`src/rtl/clk_down_counter.sv`:
```
// clk_down_counter: loadable, enable-gated down counter / interval timer.
//   One-shot mode (AUTO_RELOAD=0) stops at zero and holds done until load/clr.
//   Periodic mode (AUTO_RELOAD=1) reloads the stored value on terminal count.
// Ports:
//   clk      - rising-edge clock
//   reset    - synchronous active-low reset
//   clr      - synchronous clear of count/state (stored reload value kept)
//   enable   - count-down qualifier while running
//   load     - capture load_val and start counting
//   load_val - start / reload value
//   out      - current count (registered)
//   tc       - terminal-count pulse, one cycle wide (registered)
//   busy     - high while running (registered)
//   done     - high once a one-shot run has expired (registered, sticky)
module clk_down_counter #(
  parameter int unsigned WIDTH       = 8,
  parameter bit          AUTO_RELOAD = 1'b0
) (
  input  logic             clk,
  input  logic             reset,
  input  logic             clr,
  input  logic             enable,
  input  logic             load,
  input  logic [WIDTH-1:0] load_val,
  output logic [WIDTH-1:0] out,
  output logic             tc,
  output logic             busy,
  output logic             done
);

  typedef enum logic [1:0] {
    ST_IDLE = 2'd0,
    ST_RUN  = 2'd1,
    ST_DONE = 2'd2
  } state_e;

  state_e           state_q, state_d;
  logic [WIDTH-1:0] count_q, count_d;
  logic [WIDTH-1:0] reload_q, reload_d;
  logic             tc_q, tc_d;
  logic             busy_q, busy_d;
  logic             done_q, done_d;

  // Next-state / next-output logic; priority clr > load > enable.
  always_comb begin
    state_d  = state_q;
    count_d  = count_q;
    reload_d = reload_q;
    tc_d     = 1'b0;

    if (clr) begin
      state_d = ST_IDLE;
      count_d = '0;
    end else if (load) begin
      reload_d = load_val;
      count_d  = load_val;
      state_d  = (load_val != '0) ? ST_RUN : ST_IDLE;
    end else if (state_q == ST_RUN && enable) begin
      if (count_q > WIDTH'(1)) begin
        count_d = count_q - WIDTH'(1);
      end else begin
        // Terminal count; a zero count can never be decremented, so no wrap.
        tc_d = 1'b1;
        if (AUTO_RELOAD) begin
          count_d = reload_q;
        end else begin
          count_d = '0;
          state_d = ST_DONE;
        end
      end
    end

    busy_d = (state_d == ST_RUN);
    done_d = (state_d == ST_DONE);
  end

  // State and output registers with synchronous active-low reset.
  always_ff @(posedge clk) begin
    if (!reset) begin
      state_q  <= ST_IDLE;
      count_q  <= '0;
      reload_q <= '0;
      tc_q     <= 1'b0;
      busy_q   <= 1'b0;
      done_q   <= 1'b0;
    end else begin
      state_q  <= state_d;
      count_q  <= count_d;
      reload_q <= reload_d;
      tc_q     <= tc_d;
      busy_q   <= busy_d;
      done_q   <= done_d;
    end
  end

  assign out  = count_q;
  assign tc   = tc_q;
  assign busy = busy_q;
  assign done = done_q;

endmodule

```
`config.mk`:
```
export PLATFORM = ihp-sg13g2
export DESIGN_NAME = clk_down_counter
export DESIGN_NICKNAME = d
export VERILOG_FILES = /design/src/rtl/clk_down_counter.sv
export SDC_FILE = /design/constraint.sdc
export NUM_CORES = 1
export LEC_CHECK = 0
export CORE_AREA = 22 22 85 88
export DETAILED_ROUTE_END_ITERATION = 8
export DIE_AREA = 0 0 107 110
export DONT_BUFFER_PORTS = 1
export GPL_TIMING_DRIVEN = 0
export PLACE_DENSITY_LB_ADDON = 0.05
export SLEW_MARGIN = 20
export SYNTH_ARGS = -nofsm -noshare
export SYNTH_HDL_FRONTEND = slang
export SYNTH_SLANG_ARGS = --single-unit
```
`constraint.sdc`:
```
create_clock -name clk -period 1.6 [get_ports clk]
set_input_delay 0.24 -clock clk [delete_from_list [all_inputs] [get_ports clk]]
set_output_delay 0.24 -clock clk [all_outputs]
set_load 0.005 [all_outputs]
```
==> metrics.txt, run 1 <==
Tmin final=1190 ps; final setup vio count=0; setup bufs post-CTS=0; synthesis-to-layout area growth=10.3%; layout cell share with drive strength beyond 1=5.71%; RD Place Congestion=0.477; antenna viol nets, final=0; htree depth=1; vias in the first global route=658; Hold Path Class=primary input to register; Critical Path Start Type=register; outcome=complete, no violations; most frequent CP cell=nand3b_1; HPWL after detailed placement=2.43 mm; TAP cells=0; share of the clock period used by the worst path=74.2%; max_cap viols=0; CP Class=register to register; global-route wire length before repair=4.55 mm; CTS resizes=0; post-synthesis sequential area ratio=46.5%; RSZ-0062 raised after global routing=no; setup ws final=412 ps; hold bufs inserted after CTS=0; slowest stage cell, crit path=nand3b_1; FP Rows=17; Metal4 wire length=90 um; CTS buffer count=3; TNS Setup=0 ps; Netlist cell types=25; crit path cell chain=nand3b_1 -> buf_4 -> buf_1 -> nand3b_1 -> o21ai_1 -> a21oi_1; PortBufs=0; Final #Nets=119; GR Overflow Total=0; pins over their fanout limit=0; Fin. Hold Viols=0; Synth Instances=86; vias per cell=6.32; Skew-Pair Late Insertion Delay=180 ps; via count=664; iteration-0 DRC count of the detailed router=28; CP required=1670 ps; register bit total from synthesis=13; diodes inserted=0; Max VDD drop=1.39 mV; clk buf depth=2; Critical Path End Type=register; Synth Warn #=1; clk root buf=buf_2; Slew Limit Fails=0; Detail Route Metal3 WL=1.25 mm; Clock Skew=9.78 ps; fmax=842 MHz; Max transition margin=85.8%; wire length per cell=28.9 um; Die X=107 um; number of top-level pins=24; Total Wirelength=3.04 mm; clk slew on worst S/H paths=90 ps; Initial DRT Pass Iterations=4; clock sink count=13; pre-CTS WS=407 ps; syn_area_per_cell=15.9 um^2; initial antenna violation count=0; CTS tree=built; largest net degree at the start of global routing=9; worst-margin pin slew=357 ps; critical path arrival=1260 ps; pwr dens=407 nW/um^2; die height=110 um; static leakage=159 nW; Metal2 Routed Length=1.70 mm; core area=4040 um^2; CP max FO=8; DIE AREA=11,800 um^2; Residual DRC=0; CP max stage delay=250 ps; Starting Density=33.9%; total global-route track usage=3.76%; Mapped Area=1370 um^2; r2r setup slk=410 ps
## per-stage QoR
| stage | area, um^2 | utilization [%] | instances | total power, mW | hold slack [ps] |
|---|---|---|---|---|---|
| 2_1_floorplan | 1460 | - | 98 | 0.500 | 288 |
| 3_3_place_gp | 1460 | 36.1 | 98 | 0.513 | 304 |
| 3_5_place_dp | 1480 | 36.6 | 101 | 0.514 | 310 |
| 4_1_cts | 1510 | 37.4 | 105 | 0.621 | 158 |
| 5_1_grt | 1510 | 37.4 | 105 | 0.640 | 160 |
| 6_report | 1510 | 37.4 | 105 | 0.616 | 166 |
## cell usage after synthesis
library cell,number,area (um^2)
nand2_1,4,29.0
nor2_1,3,21.8
nand3_1,3,27.2
a21oi_1,10,90.7
nand3b_1,2,25.4
nor2b_1,5,45.4
or2_1,1,9.07
or4_1,3,43.5
buf_1,2,14.5
or3_1,3,38.1
nor3_1,2,18.1
mux2_1,1,18.1
buf_4,1,14.5
and2_1,3,27.2
dfrbpq_1,13,637
nand4_1,1,10.9
tiehi,1,7.26
nand2b_1,5,45.4
a22oi_1,4,43.4
and3_1,1,12.7
xnor2_1,1,14.5
nor4_2,2,43.5
inv_1,3,16.3
o21ai_1,8,72.6
nor4_1,4,43.5
## logic make-up after synthesis
logic type / after synthesis / synth area share (%)
other: 1 / 0.530
and+or+nand+nor: 42 / 32.2
xor gates and xnor gates: 1 / 1.06
muxes: 1 / 1.32
AOI/OAI and AO/OA: 22 / 15.1
DFF: 13 / 46.5
buffers and inverters: 6 / 3.31
## flip-flops by register name, summed over array words and instances, names as in the netlist
register  cells
state_q       2
out           8
busy          1
done          1
tc            1
## where the power goes
part | switching (mW) | total [mW] | internal, mW
Clock | 0.0721 | 0.112 | 0.0398
Sequential | 0.00832 | 0.454 | 0.445
Combinational | 0.0299 | 0.0501 | 0.0202
## worst paths after layout
kind / start / cells past startpoint / end
min: load_val[6] / 2 / out[6]
min reg2reg: state_q[1] / 2 / done
max: state_q[0] / 6 / busy
max reg2reg: state_q[0] / 6 / busy
## cell usage in the layout, fill, tap and decap left out, drive strengths merged
| cell | synthesis | final |
|---|---|---|
| a21oi | 10 | 10 |
| a22oi | 4 | 4 |
| and2 | 3 | 3 |
| and3 | 1 | 1 |
| buf | 3 | 9 |
| dfrbpq | 13 | 13 |
| inv | 3 | 4 |
| mux2 | 1 | 1 |
| nand2 | 4 | 4 |
| nand2b | 5 | 5 |
| nand3 | 3 | 3 |
| nand3b | 2 | 2 |
| nand4 | 1 | 1 |
| nor2 | 3 | 3 |
| nor2b | 5 | 5 |
| nor3 | 2 | 2 |
| nor4 | 6 | 6 |
| o21ai | 8 | 8 |
| or2 | 1 | 1 |
| or3 | 3 | 3 |
| or4 | 3 | 3 |
| tiehi | 1 | 13 |
| xnor2 | 1 | 1 |
## cell type report
class                      count  area [um^2]
fill                         274         2530
multi-input combinational     66          680
sequential                    13          637
tie                           13         94.3
buffer                         3         29.0
clock buffer                   3         27.2
timing repair buffer           3         21.8
inverter                       3         16.3
clock inverter                 1         5.44
## per-layer routing
metal   global-route usage (%)  up-vias  share of wire (%)
Metal1                       -      350                  -
Metal2                    9.84      299                 56
Metal3                    5.64       15                 41
Metal4                       0        0                3.0
Metal5                       0        -                  0
## worst max-delay path, delay by kind of cell (launching register included)
kind,cells,cell delay (ps)
flops,1,230
simple gates,2,420
buf+inv,2,260
compound gates,2,160
Note: power is estimated with default switching activity, not from simulation.
==> run 2, diff against run 1 <==
==> constraint.sdc (replaced) <==
create_clock -name clk -period 1 [get_ports clk]
set_input_delay 0.15 -clock clk [delete_from_list [all_inputs] [get_ports clk]]
set_output_delay 0.15 -clock clk [all_outputs]
set_load 0.005 [all_outputs]
==> metrics.txt, run 2 (synthesis results as in run 1) <==
clk root buf=buf_2; max reg flops=8 (unchanged); commonest non-fill, non-tap cells in the layout=13 x buf_1, 13 x tiehi, 9 x a21oi_1; Slew Limit Fails=0 (unchanged); HPWL after detailed placement=2.43 mm (unchanged); Psw=0.187 mW (+69%); pwr dens=607 nW/um^2 (+49%); Hold Path Class=primary input to register; CP Class=register to register; hold bufs inserted after CTS=0 (unchanged); PortBufs=0 (unchanged); fin area=1660 um^2 (+9.7%); CTS tree=built; max_cap viols=0 (unchanged); Critical Path End Type=register; vias in the first global route=686 (+4.3%); slowest stage cell, crit path=dfrbpq_2; largest net degree at the start of global routing=9 (unchanged); wire length per cell=27.9 um (-3.4%); Residual DRC=0 (unchanged); Final Power=1.01 mW (+63%); Starting Density=33.9% (unchanged); clk slew on worst S/H paths=90 ps (about the same); CTS buffer count=3 (unchanged); crit path cell chain=nand3b_1 -> buf_4 -> buf_8 -> nand3b_1 -> buf_4 -> buf_1 -> a21oi_2; number of top-level pins=24 (unchanged); Total Wirelength=3.24 mm (+6.8%); Gate power share=9.4% (+1.3 points); DIE AREA=11,800 um^2 (unchanged); CP required=1060 ps (-610 ps); Max transition margin=85.6% (-0.21 points); CP max FO=6 (-2); final setup vio count=1 (+1); core area=4040 um^2 (unchanged); clk buf depth=2 (unchanged); FP Rows=17 (unchanged); antenna viol nets, final=0 (unchanged); RD Place Congestion=0.477 (unchanged); clock sink count=13 (unchanged); Int Power=0.819 mW (+62%); failing checks=setup timing; TAP cells=0 (unchanged); critical path arrival=1060 ps (-200 ps); static leakage=149 nW (-6.2%); vias per cell=6.09 (-3.6%); Max VDD drop=2.93 mV (+110%); global-route wire length before repair=4.71 mm (+3.5%); Buf+Inv Stages, Crit Path=4 (+2); outcome=finished with violations; Final #Nets=130 (+9.2%); worst hold slack=71.0 ps (-94.8 ps); diodes inserted=0 (unchanged); setup ws final=-8.80 ps (-421 ps); Final Core Density=41.0% (+3.6 points); Clk network pwr share=18.2% (about the same); via count=707 (+6.5%); sw frac=18.6% (+0.66 points); fmax=991 MHz (+18%); Placed Instance Area=1480 um^2 (unchanged); CP max stage delay=210 ps (-40 ps); iteration-0 DRC count of the detailed router=33 (+18%); RSZ-0062 raised after global routing=yes; layout cell share with drive strength beyond 1=16.4% (+11 points); pins over their fanout limit=0 (unchanged); GR Overflow Total=0 (unchanged); Fin. Hold Viols=0 (unchanged); synthesis-to-layout area growth=21.1%; Clock Skew=8.05 ps (-1.72 ps); pre-CTS WS=-171 ps (-578 ps); Tmin final=1010 ps (-179 ps); initial antenna violation count=0 (unchanged); Die X=107 um (unchanged); Initial DRT Pass Iterations=4 (unchanged); Critical Path Start Type=register; share of the clock period used by the worst path=101% (+27 points); htree depth=1 (unchanged); die height=110 um (unchanged); Top delay family on crit path=buffers and inverters; Skew-Pair Late Insertion Delay=180 ps (about the same); worst-margin pin slew=362 ps (+5.23 ps); Seq pwr share=72.4% (-1.3 points); total global-route track usage=3.86% (+0.11 points)
run 2: path summary, 6_finish.rpt:
path,start,end,slack (ps),depth (start not counted)
worst max-delay path,state_q[0],state_q[1],-9,7
worst min-delay path,load_val[6],out[6],70,2
worst max register to register,state_q[0],state_q[1],-9,7
worst min register to register,state_q[1],done,390,3
run 2: cell type report:
cell class,count,area (um^2)
Clock buffer,3,27.2
Multi-Input combinational cell,66,711
Buffer,3,29.0
Clock inverter,1,5.44
Timing Repair Buffer,14,127
Sequential cell,13,648
Tie cell,13,94.3
Inverter,3,16.3
Fill cell,279,2380
run 2: routing by layer:
layer   vias up  wire (um)  global-route usage [%]  part of all wire (%)
Metal5        -          0                       0                     0
Metal4        0          7                       0                  0.22
Metal1      374          -                       -                     -
Metal2      329       1930                    10.3                    59
Metal3        4       1310                    5.70                    40
run 2: worst register-to-register path: stages (launching register included):
cell      delay [ps]
dfrbpq_2         210
nand3b_1         130
buf_4            120
buf_8             80
nand3b_1         100
buf_4            110
buf_1             70
a21oi_2           60
run 2: metrics by stage:
step                TNS, ps  std cells
floorplan                 0         98
global placement       -108         98
detailed placement    -1070        101
CTS                       0        111
global route           -563        116
finish                -8.80        116
run 2: what timing repair did:
item	CTS	global route
resized for setup	12	2
setup buffers	6	5
pin swaps	8	8
setup endpoints to repair	12	11
run 2: power groups by stage:
| stage | logic [mW] | clock network (mW) | registers (mW) |
|---|---|---|---|
| floorplan | 0.0628 | 0 | 0.738 |
| global placement | 0.0772 | 0 | 0.743 |
| detailed placement | 0.0789 | 0 | 0.744 |
| CTS | 0.0885 | 0.188 | 0.729 |
| global route | 0.105 | 0.208 | 0.729 |
| finish | 0.0946 | 0.183 | 0.729 |
==> run 3, diff against run 2 <==
--- a/config.mk
+++ b/config.mk
@@ -15,3 +15,4 @@
 export SYNTH_ARGS = -nofsm -noshare
 export SYNTH_HDL_FRONTEND = slang
 export SYNTH_SLANG_ARGS = --single-unit
+export TNS_END_PERCENT = 20
==> metrics.txt, run 3 (synthesis results as in run 1) <==
outcome=finished with violations; failing checks=setup timing; PortBufs=0 (unchanged); max_cap viols=0 (unchanged); clock sink count=13 (unchanged); Residual DRC=0 (unchanged); vias per cell=6.12 (+0.46%); GR Overflow Total=0 (unchanged); global-route wire length before repair=4.70 mm (-0.15%); hold bufs inserted after CTS=0 (unchanged); CP max FO=6 (unchanged); diodes inserted=0 (unchanged); die height=110 um (unchanged); via count=698 (-1.3%); TAP cells=0 (unchanged); share of the clock period used by the worst path=101% (-0.38 points); Hold Path Class=primary input to register; worst-margin pin slew=361 ps (-0.735 ps); clk slew on worst S/H paths=90 ps (about the same); final setup vio count=1 (unchanged); Non-Filler Instances=114 (-1.7%); fmax=995 MHz (+0.38%); Critical Path Start Type=register; critical path arrival=1070 ps (about the same); Initial DRT Pass Iterations=4 (unchanged); CTS buffer count=3 (unchanged); CP Class=register to register; # fillers=280 (+0.36%); Int Power=0.816 mW (-0.33%); commonest non-fill, non-tap cell in the layout=tiehi; wire length per cell=28.3 um (+1.1%); HPWL after detailed placement=2.43 mm (unchanged); iteration-0 DRC count of the detailed router=31 (-6.1%); Max VDD drop=2.86 mV (-2.5%); max reg flops=8 (unchanged); RD Place Congestion=0.477 (unchanged); Clk network pwr share=18.0% (-0.2 points); CP required=1060 ps (about the same); Final Core Density=40.5% (-0.49 points); Fin. Hold Viols=0 (unchanged); clk buf depth=2 (unchanged); pins over their fanout limit=0 (unchanged); Die X=107 um (unchanged); antenna viol nets, final=0 (unchanged); initial antenna violation count=0 (unchanged); Critical Path End Type=register; sw frac=18.3% (-0.24 points); Tmin final=1010 ps (-3.78 ps); layout cell share with drive strength beyond 1=14.0% (-2.3 points); core area=4040 um^2 (unchanged); Total Wirelength=3.22 mm (-0.62%); largest net degree at the start of global routing=9 (unchanged); Skew-Pair Late Insertion Delay=180 ps (about the same); number of top-level pins=24 (unchanged); Gate power share=9.2% (-0.2 points); DIE AREA=11,800 um^2 (unchanged); Clock Skew=8.64 ps (+0.588 ps); static leakage=150 nW (+0.51%); Seq pwr share=72.8% (+0.4 points); RSZ-0062 raised after global routing=yes; pwr dens=610 nW/um^2 (+0.59%); Final #Nets=128 (-1.5%); FP Rows=17 (unchanged); setup ws final=-5.01 ps (+3.78 ps); synthesis-to-layout area growth=19.6%; Starting Density=33.9% (unchanged); commonest non-fill, non-tap cells in the layout=13 x tiehi, 11 x buf_1, 10 x dfrbpq_1; Max transition margin=85.6% (about the same); DP Cell Count=101 (unchanged); Psw=0.183 mW (-1.9%); clk root buf=buf_2; vias in the first global route=680 (-0.87%); CTS tree=built; total global-route track usage=3.85% (-0.0090 points); Slew Limit Fails=0 (unchanged); htree depth=1 (unchanged)
-- run 3: cell types whose count changed in the layout (fill, tap and decap cells not counted) --
cell / before / now
dfrbpq_1: 7 / 10
dfrbpq_2: 6 / 3
buf_1: 13 / 11
-- run 3: power groups by stage --
stage | registers [mW] | clock network [mW] | logic, mW
after floorplan | 0.738 | 0 | 0.0628
after global placement | 0.743 | 0 | 0.0772
after detailed placement | 0.744 | 0 | 0.0789
after CTS | 0.727 | 0.188 | 0.0867
after global routing | 0.727 | 0.208 | 0.103
final | 0.728 | 0.180 | 0.0921
-- run 3: final timing paths --
kind | startpoint | to | slack [ps] | depth (start not counted)
min reg2reg | state_q[1] | done | 380 | 3
max | out[0] | out[5] | -5 | 4
min | load_val[6] | out[6] | 70 | 2
max reg2reg | out[0] | out[5] | -5 | 4
-- run 3: repair_timing --
action	4_1_cts	5_1_grt
endpoints found under the setup margin	12	11
resized for setup	9	2
pin swaps	5	7
setup buffers	5	4
-- run 3: cell type report --
type | instances | area (um^2) | area share (%)
multi-input cells | 66 | 711 | 43.4
flip-flops and latches | 13 | 642 | 39.2
repair buffers | 12 | 112 | 6.87
tie cells | 13 | 94.3 | 5.76
plain buffers | 3 | 29.0 | 1.77
clock buffers | 3 | 27.2 | 1.66
inverters | 3 | 16.3 | 0.997
clock inverters | 1 | 5.44 | 0.332
-- run 3: worst max-delay path: stages (launching register included) --
cell	delay, ps
dfrbpq_1	260
or4_1	250
or4_1	200
nor4_2	90
nand2b_1	90
-- run 3: per-stage QoR --
stage / total power, mW / TNS, ps / cell area [um^2] / worst slack, ps / hold WS [ps]
floorplan: 0.801 / 0 / 1460 / 107 / 253
global placement: 0.821 / -108 / 1460 / -58.8 / 271
finish: 1.00 / -5.01 / 1640 / -5.01 / 73.3
detailed placement: 0.823 / -1070 / 1480 / -171 / 266
global route: 1.04 / -555 / 1640 / -82.3 / 69.8
CTS: 1.00 / -3.22 / 1600 / -2.91 / 67.7
-- run 3: metal layers --
metal / vias to the layer above / GRT usage, % / routed length, um
Metal1: 368 / - / -
Metal2: 314 / 10.2 / 1890
Metal3: 16 / 5.70 / 1260
Metal4: 0 / 0 / 73
Metal5: - / 0 / 0
